`src/rtl/uart_tx_piso_buffered_pkg.sv`:
```
// Shared types and helpers for the buffered UART TX parallel-in/serial-out shifter.
package uart_pkg;

    // Shifter FSM states; encoding is fixed so the state bit can be probed directly.
    typedef enum logic {
        IDLE  = 1'b0,
        SHIFT = 1'b1
    } state_t;

    // Line level driven on ser_data whenever no data bit is being shifted.
    localparam logic IDLE_LEVEL_DEFAULT = 1'b1;

    // Map a requested word length onto 1..width; zero or oversize requests mean a full word.
    function automatic int clamp_len(input int len_in, input int width);
        if ((len_in == 0) || (len_in > width)) begin
            return width;
        end
        return len_in;
    endfunction

endpackage

```
`src/rtl/uart_tx_piso_buffered_tx_hold_reg.sv`:
```
// Holding register for the TX shifter: one-word buffer with a valid/ready input side.
module tx_hold_reg #(
    parameter int WIDTH = 8
) (
    input  logic             CLK,
    input  logic             RST,
    input  logic [WIDTH-1:0] DATA,
    input  logic             DATA_VALID,
    input  logic             take,
    output logic [WIDTH-1:0] hold_data,
    output logic             full,
    output logic             data_ready
);

    logic accept;

    // data_ready is its own flop kept equal to !full, so it is glitch-free at the port.
    assign accept = DATA_VALID & data_ready;

    // Capture a word on accept and release the buffer when the shifter takes it.
    always_ff @(posedge CLK or negedge RST) begin
        if (!RST) begin
            hold_data  <= '0;
            full       <= 1'b0;
            data_ready <= 1'b1;
        end else if (accept) begin
            hold_data  <= DATA;
            full       <= 1'b1;
            data_ready <= 1'b0;
        end else if (take) begin
            full       <= 1'b0;
            data_ready <= 1'b1;
        end
    end

endmodule

```
`src/rtl/uart_tx_piso_buffered.sv`:
```
// Double-buffered PISO shifter for the UART TX path: FSM, bit counter, shift register, parity.
module uart_tx_piso_buffered
    import uart_pkg::*;
#(
    parameter int   WIDTH      = 8,
    parameter int   CNT_W      = 4,
    parameter logic IDLE_LEVEL = IDLE_LEVEL_DEFAULT
) (
    input  logic             CLK,
    input  logic             RST,
    input  logic [WIDTH-1:0] DATA,
    input  logic             DATA_VALID,
    output logic             data_ready,
    output logic             word_avail,
    input  logic             ser_en,
    input  logic             bit_tick,
    input  logic             msb_first,
    input  logic [CNT_W-1:0] data_len,
    output logic             ser_data,
    output logic             ser_done,
    output logic             busy,
    output logic             parity_even
);

    state_t             state;
    state_t             next_state;
    logic [WIDTH-1:0]   hold_data;
    logic               full;
    logic               load;
    logic               step;
    logic               finish;
    logic               abort;
    logic [CNT_W-1:0]   len_now;
    logic [CNT_W-1:0]   len_reg;
    logic               msb_reg;
    logic [CNT_W-1:0]   bit_cnt;
    logic [WIDTH-1:0]   shift_reg;
    logic [WIDTH-1:0]   aligned;
    logic               par_now;
    int                 shamt;

    tx_hold_reg #(
        .WIDTH (WIDTH)
    ) u_hold (
        .CLK        (CLK),
        .RST        (RST),
        .DATA       (DATA),
        .DATA_VALID (DATA_VALID),
        .take       (load),
        .hold_data  (hold_data),
        .full       (full),
        .data_ready (data_ready)
    );

    assign word_avail = full;

    // Effective length, MSB-first pre-alignment and parity of the word about to be loaded.
    always_comb begin
        len_now = CNT_W'(clamp_len(int'(data_len), WIDTH));
        shamt   = WIDTH - int'(len_now);
        aligned = hold_data << shamt;
        par_now = 1'b0;
        for (int i = 0; i < WIDTH; i++) begin
            if (i < int'(len_now)) begin
                par_now = par_now ^ hold_data[i];
            end
        end
    end

    // State register.
    always_ff @(posedge CLK or negedge RST) begin
        if (!RST) begin
            state <= IDLE;
        end else begin
            state <= next_state;
        end
    end

    // Next-state decode; abort (ser_en low) wins over a coincident bit_tick.
    always_comb begin
        next_state = state;
        load       = 1'b0;
        step       = 1'b0;
        finish     = 1'b0;
        abort      = 1'b0;
        unique case (state)
            IDLE: begin
                if (ser_en && bit_tick && full) begin
                    load       = 1'b1;
                    next_state = SHIFT;
                end
            end
            SHIFT: begin
                if (!ser_en) begin
                    abort      = 1'b1;
                    next_state = IDLE;
                end else if (bit_tick) begin
                    if (bit_cnt == (len_reg - CNT_W'(1))) begin
                        finish     = 1'b1;
                        next_state = IDLE;
                    end else begin
                        step = 1'b1;
                    end
                end
            end
            default: begin
                next_state = IDLE;
            end
        endcase
    end

    // Datapath: the first bit goes out at load, each further tick presents the next one.
    always_ff @(posedge CLK or negedge RST) begin
        if (!RST) begin
            ser_data    <= IDLE_LEVEL;
            ser_done    <= 1'b0;
            busy        <= 1'b0;
            parity_even <= 1'b0;
            shift_reg   <= '0;
            bit_cnt     <= '0;
            len_reg     <= CNT_W'(WIDTH);
            msb_reg     <= 1'b0;
        end else begin
            ser_done <= 1'b0;
            if (load) begin
                busy        <= 1'b1;
                bit_cnt     <= '0;
                len_reg     <= len_now;
                msb_reg     <= msb_first;
                parity_even <= par_now;
                if (msb_first) begin
                    ser_data  <= aligned[WIDTH-1];
                    shift_reg <= aligned << 1;
                end else begin
                    ser_data  <= hold_data[0];
                    shift_reg <= hold_data >> 1;
                end
            end else if (step) begin
                bit_cnt <= bit_cnt + CNT_W'(1);
                if (msb_reg) begin
                    ser_data  <= shift_reg[WIDTH-1];
                    shift_reg <= shift_reg << 1;
                end else begin
                    ser_data  <= shift_reg[0];
                    shift_reg <= shift_reg >> 1;
                end
            end else if (finish) begin
                ser_done <= 1'b1;
                busy     <= 1'b0;
                ser_data <= IDLE_LEVEL;
            end else if (abort) begin
                busy     <= 1'b0;
                ser_data <= IDLE_LEVEL;
            end
        end
    end

endmodule

```
`config.mk`:
```
export PLATFORM = asap7
export DESIGN_NAME = uart_tx_piso_buffered
export DESIGN_NICKNAME = d
export VERILOG_FILES = /design/src/rtl/uart_tx_piso_buffered_pkg.sv /design/src/rtl/uart_tx_piso_buffered_tx_hold_reg.sv /design/src/rtl/uart_tx_piso_buffered.sv
export SDC_FILE = /design/constraint.sdc
export NUM_CORES = 1
export LEC_CHECK = 0
export ABC_AREA = 1
export BUFFER_PORTS_ARGS = -buffer_cell BUFx2_ASAP7_75t_R
export CELL_PAD_IN_SITES_DETAIL_PLACEMENT = 1
export CELL_PAD_IN_SITES_GLOBAL_PLACEMENT = 1
export CORE_MARGIN = 1.5
export CORE_UTILIZATION = 45
export CORNER = WC
export DETAILED_ROUTE_END_ITERATION = 7
export PLACE_DENSITY = 0.76
export SYNTH_ARGS = -nofsm -noshare
export SYNTH_HDL_FRONTEND = slang
export SYNTH_SLANG_ARGS = --single-unit
export TNS_END_PERCENT = 10
```
`constraint.sdc`:
```
# times in ps, capacitances in fF
create_clock -name CLK -period 545 [get_ports CLK]
set_clock_uncertainty 15 [all_clocks]
set_input_delay 27.25 -clock CLK [delete_from_list [all_inputs] [get_ports CLK]]
set_output_delay 27.25 -clock CLK [all_outputs]
set_load 2 [all_outputs]
```
==> results.py, run 1 <==
metrics = {
    "critical_path": {
        "cp-start-kind": "flip-flop",
        "worstPathArrival_ps": 518,
        "cp_max_fo": 9,
        "cp-end-kind": "flip-flop",
        "path_class": "reg2reg",
        "required_ps": 574,
    },
    "cts": {
        "clockBufferDepth": 2,
        "cts_resized": 0,
        "cts_setup_buffers": 0,
        "cts_tree": "built",
        "clk_latency_ps": 76,
        "cts_max_level": 2,
        "clk_pin_slew_ps": 47,
        "cts_hold_buf": 26,
        "root_buffer": "BUFx2",
        "cts_made_buffers": 5,
        "cts.sinks": 32,
    },
    "detailed_routing": {
        "first_pass_iters": 4,
        "post_drt_wl_per_cell_um": 1.74,
        "via_per_inst": 6.23,
        "drc_errors": 0,
        "antenna_left": 0,
        "drtIter0Drc": 42,
        "wl_um": 765,
        "num_vias": 2733,
    },
    "job": {
        "drv_cap": 0,
    },
    "place": {
        "place_congestion": 0.535,
        "dp_hpwl_um": 592,
        "placed_area_um2": 40.7,
        "post-place-ws_ps": 52.8,
        "io_buffers": 23,
    },
    "logic_synthesis": {
        "ys_types": 28,
        "ys.warnings.count": 1,
        "ys_seq_area_share_pct": 33.7,
        "synth.cell_area_um2": 36.0,
        "avgSynthCellArea_um2": 0.125,
        "ys_seq_elements": 32,
        "synth_cells": 288,
    },
    "timing": {
        "slew_viol_final": 0,
        "maxSlewHeadroom_pct": 41.2,
        "whs_ps": 9.05,
        "period_share_pct": 89.6,
        "period_minus_slack_ps": 489,
        "setup_ws_ps": 56.5,
        "tightest_slew_ps": 188,
        "max_freq_ghz": 2.05,
        "setup_viol": 0,
        "rsz0062_at_grt": "false",
        "finalHoldViolations": 0,
        "fin_tns_setup_ps": 0,
    },
    "die": {
        "die_y_um": 11.9,
        "die_w_um": 11.9,
        "placementRows": 32,
        "core_um2": 77.0,
        "initial_utilization_pct": 46.8,
        "ios": 24,
        "die_area_um2": 143,
    },
    "power_and_ir_drop": {
        "leakage_nw": 506,
        "p_per_area_nw_per_um2": 1950,
        "vdd_drop_max_v": 0.000697,
    },
    "global_routing": {
        "grt_pass1_wl_mm": 1.26,
        "grt_overflow": 0,
        "grt_pass1_vias": 2626,
        "grt_util_all_layers_pct": 7.01,
        "grt_max_degree": 19,
    },
    "layout": {
        "stdcell_area_um2": 43.3,
        "drive_gt1_share_pct": 26.1,
        "area_growth_pct": 20.3,
        "layout.nets": 392,
        "n_antenna_cell": 0,
    },
    "outcome": {
        "status": "finished, final reports clean",
    },
    "worst_hold_path": {
        "hp-class": "in2async",
    },
}
[kinds of logic (layout without fill, tap and decap cells)]
group	after synthesis	after routing	share of synthesized area, %
AOI/OAI and AO/OA	94	94	27.5
xor gates and xnor gates	11	11	4.90
adders and majority gates	1	1	0.364
buffers and inverters	51	107	7.49
DFF	32	32	33.7
other	1	32	0.121
and+or+nand+nor	98	98	26.0
[cell type report]
cell class	instances	area, um2
tap	64	1.87
tie	32	1.40
timing repair buffer	56	4.17
sequential	32	12.1
clock buffer	8	0.685
inverter	43	1.92
fill	599	33.7
multi-input combinational	204	21.1
[per-layer routing]
layer  vias up  routed length [um]  GRT usage (%)
M7           -                   0              0
M6           0                   0              0
M5           2                  28           2.09
M4          21                  40           1.95
M3          89                 394           14.7
M2        1536                 301           15.2
M1        1085                   -              -
[power breakdown]
group | switching (W) | internal (W)
clock | 0.0000184 | 0.0000149
combinational | 0.00000921 | 0.00000495
sequential | 0 | 0.0000366
total | 0.0000276 | 0.0000564
[through the flow]
step	util [%]	total power, W	instances
6_report	56.3	0.0000845	439
3_3_place_gp	52.9	0.0000506	405
2_1_floorplan	-	0.0000465	319
4_1_cts	56.3	0.0000848	439
3_5_place_dp	52.9	0.0000507	405
5_1_grt	56.3	0.0000875	439
[synth_stat cells]
master	n	area share, %
AND2x2	9	2.2
AND3x1	11	2.7
AND4x1	2	0.57
AO21x1	40	9.7
AO221x1	1	0.40
AO22x1	2	0.73
AO32x1	2	0.65
AOI211x1	1	0.49
AOI21x1	13	4.2
AOI22x1	3	1.2
BUFx12f	1	0.73
BUFx2	7	1.4
DFFASRHQNx1	32	34
INVx1	41	5.0
INVx2	1	0.16
INVx3	1	0.20
MAJx2	1	0.36
NAND2x1	30	7.3
NAND2x2	4	1.6
NAND3x1	5	2.2
NOR2x1	30	7.3
NOR3x1	2	0.89
OA21x2	7	2.0
OAI21x1	25	8.1
OR3x1	5	1.2
TIEHIx1	1	0.12
XNOR2x2	6	2.7
XOR2x2	5	2.2
[final timing paths]
path / from / end / slack (ps) / cells after the start
worst max-delay path: len_reg[0] / shift_reg[1] / 56 / 9
worst min-delay path: RST / u_hold.hold_data[7] / 9 / 4
max in group asynchronous: RST / len_reg[3] / 407 / 4
min in group CLK: ser_en / ser_data / 9 / 5
worst min register to register: bit_cnt[2] / bit_cnt[2] / 73 / 1
worst max register to register: len_reg[0] / shift_reg[1] / 56 / 9
[cell usage in the layout (no fill, tap or decap), types with 3 or more instances in the layout]
| cell type | n |
|---|---|
| INVx1 | 41 |
| AOI22x1 | 3 |
| AO21x1 | 40 |
| AOI21x1 | 13 |
| DFFASRHQNx1 | 32 |
| NAND2x1 | 30 |
| OAI21x1 | 25 |
| OA21x2 | 7 |
| BUFx2 | 61 |
| NAND2x2 | 4 |
| AND3x1 | 11 |
| TIEHIx1 | 32 |
| XOR2x2 | 5 |
| NOR2x1 | 30 |
| XNOR2x2 | 6 |
| OR3x1 | 5 |
| NAND3x1 | 5 |
| AND2x2 | 9 |
[worst max-delay path: stages (launching register included)]
cell         delay (ps)
DFFASRHQNx1         104
INVx2                25
OR3x1                56
XOR2x2               53
AO21x1               32
OAI21x1              27
NAND2x2              55
BUFx6f               55
NAND2x1              20
OAI21x1              14
Power figures use the tool's default switching activity.
==> inputs of run 2 (changes only) <==
CELL_PAD_IN_SITES_DETAIL_PLACEMENT = not set   (was 1)
CELL_PAD_IN_SITES_GLOBAL_PLACEMENT = not set   (was 1)
CTS_CLUSTER_DIAMETER = 5   (was not set)
PLACE_DENSITY = 0.65   (was 0.76)
clock period = 420 ps   (was 545 ps; I/O delays follow)
==> run 2 against run 1 <==
Against the previous run: the flow now finishes with violations (setup timing); non-clock buffer count rose by 38; fmax rose by 10%; worst setup slack got worse by 80 ps; flip-flop and latch count did not move; sequential power rose by 30%; global-route usage fell by 0.35 points; final cell count rose by 8.4%; via count rose by 4.9%; first-iteration DRC count rose by 12%; die area did not move; count of clock-buffer cells in the layout fell by 1; sequential share of layout area fell by 1.8 points; critical endpoint is now shift_reg[2].
==> results.py, run 2 (synthesis results as in run 1) <==
metrics = {
    "layout": {
        "finish.utilization_pct": 60.2,
        "n_antenna_cell": 0,
        "layout.nets": 430,
        "drive_gt1_share_pct": 33.0,
        "area_growth_pct": 28.8,
        "final_common_cell": "BUFx2",
        "layout_common_cells": "BUFx2, INVx1, AO21x1",
        "final.fill_count": 459,
    },
    "power_and_ir_drop": {
        "power_w": 0.000111,
        "vdd_drop_max_v": 0.00105,
        "p_per_area_nw_per_um2": 2390,
        "leakage_nw": 577,
    },
    "die": {
        "die_area_um2": 143,
        "ios": 24,
        "die_y_um": 11.9,
        "placementRows": 32,
        "die_w_um": 11.9,
        "core_um2": 77.0,
        "initial_utilization_pct": 46.8,
    },
    "worst_hold_path": {
        "hp-class": "in2reg",
    },
    "timing": {
        "period_minus_slack_ps": 443,
        "whs_ps": 3.41,
        "rsz0062_at_grt": "true",
        "fin_tns_setup_ps": -215,
        "finalHoldViolations": 0,
        "slew_viol_final": 0,
        "setup_ws_ps": -23.4,
        "period_share_pct": 106,
        "tightest_slew_ps": 166,
        "max_freq_ghz": 2.26,
        "maxSlewHeadroom_pct": 48.0,
        "setup_viol": 14,
    },
    "detailed_routing": {
        "num_vias": 2868,
        "via_per_inst": 6.03,
        "drtIter0Drc": 47,
        "first_pass_iters": 3,
        "drc_errors": 0,
        "post_drt_wl_per_cell_um": 1.54,
        "wl_um": 731,
        "antenna_left": 0,
    },
    "global_routing": {
        "grt_util_all_layers_pct": 6.65,
        "grt_pass1_vias": 2676,
        "grt_max_degree": 23,
        "grt_pass1_wl_mm": 1.22,
        "grt_overflow": 0,
    },
    "job": {
        "drv_cap": 0,
    },
    "critical_path": {
        "required_ps": 448,
        "cp-end-kind": "flip-flop",
        "cp_max_fo": 5,
        "slowest_delay_ps": 100,
        "crit_buf_inv": 2,
        "crit_family": "simple AND/OR/NAND/NOR gates",
        "path_class": "reg2reg",
        "cp_slowest_cell": "DFFASRHQNx1",
        "path_cells": "INVx2 -> OR3x1 -> XOR2x2 -> AO21x1 -> OAI21x1 -> NAND2x2 -> BUFx6f -> NAND2x1 -> OAI21x1",
        "cp-start-kind": "flip-flop",
        "path_common_cell": "OAI21x1",
        "worstPathArrival_ps": 471,
    },
    "cts": {
        "clk_latency_ps": 75,
        "clk_pin_slew_ps": 46,
        "clockBufferDepth": 2,
        "cts_made_buffers": 5,
        "cts_max_level": 2,
        "cts_setup_buffers": 0,
        "cts.sinks": 32,
        "cts_tree": "built",
        "root_buffer": "BUFx2",
    },
    "place": {
        "io_buffers": 23,
        "dp_hpwl_um": 579,
        "post-place-ws_ps": -20.5,
        "place_congestion": 0.512,
    },
    "outcome": {
        "status": "finished with violations",
        "violations": "setup timing",
    },
}
-- run 2: changes by cell type in the layout (fill, tap and decap cells not counted), sizes merged --
| cell | previous run | this run |
|---|---|---|
| BUF | 64 | 101 |
-- run 2: worst paths after layout --
kind	start	slack, ps	cells after the start	end
max	len_reg[0]	-23	9	shift_reg[2]
min	msb_first	3	5	shift_reg[6]
max reg2reg	len_reg[0]	-23	9	shift_reg[2]
min reg2reg	bit_cnt[2]	72	1	bit_cnt[2]
max in group asynchronous	RST	257	5	u_hold.data_ready
min in group asynchronous	RST	11	5	u_hold.hold_data[7]
-- run 2: final cells by class --
cell class,instances,area (um2),area share [%]
Tap cell,64,1.87,4.02
Multi-Input combinational cell,204,21.2,45.7
Timing Repair Buffer,94,7.22,15.6
Inverter,43,1.92,4.15
Sequential cell,32,12.1,26.2
Clock buffer,7,0.642,1.38
Tie cell,32,1.40,3.02
-- run 2: timing repair --
action / in CTS / in global routing
gates resized for setup: 2 / 0
pin swaps: 3 / 0
endpoints found under the hold margin: 35 / 0
cloned: 1 / 0
hold buffers: 31 / 0
endpoints found under the setup margin: 14 / 14
-- run 2: power breakdown --
| part | total (W) | leakage (nW) | internal (W) | switching, W |
|---|---|---|---|---|
| Clock | 0.0000419 | 9.90 | 0.0000191 | 0.0000228 |
| Sequential | 0.0000476 | 75.6 | 0.0000475 | 0 |
| Combinational | 0.0000215 | 492 | 0.00000859 | 0.0000125 |
| Total | 0.000111 | 577 | 0.0000752 | 0.0000352 |
-- run 2: worst register-to-register path, stage by stage, from the launching register on --
cell and delay [ps]:
DFFASRHQNx1 100, INVx2 19, OR3x1 55, XOR2x2 53
AO21x1 28, OAI21x1 25, NAND2x2 41, BUFx6f 44
NAND2x1 19, OAI21x1 13
-- run 2: routing by layer --
| metal | global-route usage [%] | up-vias | routed length [um] |
|---|---|---|---|
| M2 | 15.1 | 1588 | 288 |
| M6 | 0 | 0 | 0 |
| M1 | - | 1160 | - |
| M4 | 1.55 | 13 | 55 |
| M7 | 0 | - | 0 |
| M3 | 14.0 | 107 | 371 |
| M5 | 1.50 | 0 | 16 |
-- run 2: stage by stage --
step	cell area, um2	cells
after floorplan	37.4	319
after global placement	43.3	437
after detailed placement	43.3	437
after CTS	46.4	476
after global routing	46.4	476
final	46.4	476
==> inputs of run 3 (changes only) <==
BUFFER_PORTS_ARGS = -buffer_cell BUFx4_ASAP7_75t_R   (was -buffer_cell BUFx2_ASAP7_75t_R)
==> run 3 against run 2 <==
Against the previous run: the run still ends with setup timing unresolved; die area unchanged; final cell count down 0.63%; count of clock-buffer cells in the layout unchanged; first-iteration DRC count up 6.4%; register-to-register slack worse by 2 ps; total power up 0.10%; clock power about the same; worst hold slack better by 4.4 ps.
==> results.py, run 3 (synthesis results as in run 1) <==
metrics = {
    "layout": {
        "final_common_cell": "BUFx2",
        "area_growth_pct": 30.1,
        "stdcell_count": 473,
        "drive_gt1_share_pct": 32.5,
        "n_antenna_cell": 0,
        "layout.nets": 427,
        "layout_common_cells": "BUFx2, INVx1, AO21x1",
    },
    "die": {
        "core_um2": 77.0,
        "die_area_um2": 143,
        "ios": 24,
        "initial_utilization_pct": 46.8,
        "die_y_um": 11.9,
        "die_w_um": 11.9,
        "placementRows": 32,
    },
    "critical_path": {
        "crit_family": "simple AND/OR/NAND/NOR gates",
        "cp_max_fo": 5,
        "path_common_cell": "OAI21x1",
        "cp_slowest_cell": "DFFASRHQNx1",
        "path_class": "reg2reg",
        "path_cells": "INVx1 -> OR3x1 -> XOR2x2 -> AO21x1 -> OAI21x1 -> NAND2x2 -> BUFx6f -> NAND2x1 -> OAI21x1",
        "r2r_cells": 9,
        "worstPathArrival_ps": 473,
        "rr_endpoint": "shift_reg[2]",
        "crit_buf_inv": 2,
        "cp.depth": 9,
        "reg2reg_from": "len_reg[2]",
        "cp-start-kind": "flip-flop",
        "r2r_setup_slack_ps": -26,
        "slowest_delay_ps": 96,
        "required_ps": 447,
        "cp-end-kind": "flip-flop",
    },
    "timing": {
        "setup_viol": 14,
        "period_share_pct": 106,
        "period_minus_slack_ps": 446,
        "setup_ws_ps": -25.9,
        "slew_viol_final": 0,
        "maxSlewHeadroom_pct": 27.2,
        "tightest_slew_ps": 233,
        "rsz0062_at_grt": "true",
        "finalHoldViolations": 0,
        "max_freq_ghz": 2.24,
    },
    "detailed_routing": {
        "wl_m2_um": 289,
        "antenna_left": 0,
        "via_per_inst": 5.94,
        "drc_errors": 0,
        "num_vias": 2810,
        "first_pass_iters": 2,
        "m3_length_um": 365,
        "top_layer": "M5",
        "wl_m4_um": 52,
        "wl_um": 718,
        "post_drt_wl_per_cell_um": 1.52,
        "drtIter0Drc": 50,
    },
    "place": {
        "dp_hpwl_um": 569,
        "post-place-ws_ps": -21.1,
        "place_congestion": 0.524,
        "placed_cells": 437,
        "io_buffers": 23,
    },
    "worst_hold_path": {
        "worst_hold_startpoint": "msb_first",
        "hp-class": "in2reg",
        "hold_end": "shift_reg[6]",
        "min_path_cells": 5,
    },
    "global_routing": {
        "grt_overflow": 0,
        "grt_pass1_wl_mm": 1.22,
        "grt_pass1_vias": 2717,
        "grt_util_all_layers_pct": 6.65,
        "grt_max_degree": 33,
    },
    "job": {
        "drv_cap": 0,
    },
    "cts": {
        "clk_pin_slew_ps": 47,
        "cts_made_buffers": 5,
        "clockBufferDepth": 2,
        "root_buffer": "BUFx2",
        "cts_max_level": 2,
        "cts_tree": "built",
        "cts.sinks": 32,
        "clk_latency_ps": 75,
    },
    "outcome": {
        "status": "finished with violations",
        "violations": "setup timing",
    },
    "power_and_ir_drop": {
        "p_per_area_nw_per_um2": 2370,
        "vdd_drop_max_v": 0.00152,
        "leakage_nw": 606,
    },
}
==> run 3: cell count changes in the layout (fill, tap and decap cells not counted), sizes merged <==
cell  delta
BUF      -3
==> run 3: repair_timing <==
action | 4_1_cts | 5_1_grt
hold buffers | 23 | 0
hold endpoints to repair | 43 | 0
pin swaps | 0 | 2
setup buffers | 2 | 3
gates resized for setup | 1 | 3
cloned | 1 | 0
setup endpoints to repair | 14 | 14
==> run 3: final cells by class <==
| cell class | count | area (um2) |
|---|---|---|
| fillers | 454 | 30.1 |
| multi-input cells | 204 | 21.1 |
| flip-flops and latches | 32 | 12.1 |
| repair buffers | 91 | 7.74 |
| inverters | 43 | 1.94 |
| well taps | 64 | 1.87 |
| tie cells | 32 | 1.40 |
| clock buffers | 7 | 0.642 |
==> run 3: layer usage <==
metal  track usage, %  vias to the layer above
M4               1.60                       13
M5               1.18                        0
M7                  0                        -
M3               13.8                      101
M2               15.6                     1542
M1                  -                     1154
M6                  0                        0
==> run 3: report_power, final <==
group	switching, W	internal, W
Clock	0.0000225	0.0000191
Sequential	0	0.0000475
Combinational	0.0000122	0.00000913
Total	0.0000347	0.0000757
==> run 3: worst max path at each step <==
stage / startpoint / to / slack [ps]
after floorplan: bit_cnt[1] / bit_cnt[1] / -75
after global routing: len_reg[1] / shift_reg[2] / -38
after detailed placement: len_reg[0] / shift_reg[1] / -21
final: len_reg[2] / shift_reg[2] / -26
after CTS: len_reg[1] / shift_reg[1] / -21
after global placement: len_reg[0] / shift_reg[0] / -15
==> run 3: through the flow <==
stage	instance area (um2)	hold WS, ps	utilization, %	setup TNS [ps]	power [W]
2_1_floorplan	37.4	-36.8	-	-775	0.0000602
3_3_place_gp	44.0	38.5	57.1	-124	0.0000688
3_5_place_dp	44.0	38.8	57.1	-185	0.0000689
4_1_cts	46.5	5.88	60.4	-230	0.000112
5_1_grt	46.9	5.56	60.9	-485	0.000116
6_report	46.9	7.85	60.9	-316	0.000111
==> run 3: worst register-to-register path, delay by kind of cell, from the launching register on <==
| kind | cells | stage delay [ps] |
|---|---|---|
| compound gates | 3 | 66 |
| flops | 1 | 96 |
| buf+inv | 2 | 68 |
| simple gates | 3 | 116 |
| xor+xnor | 1 | 53 |
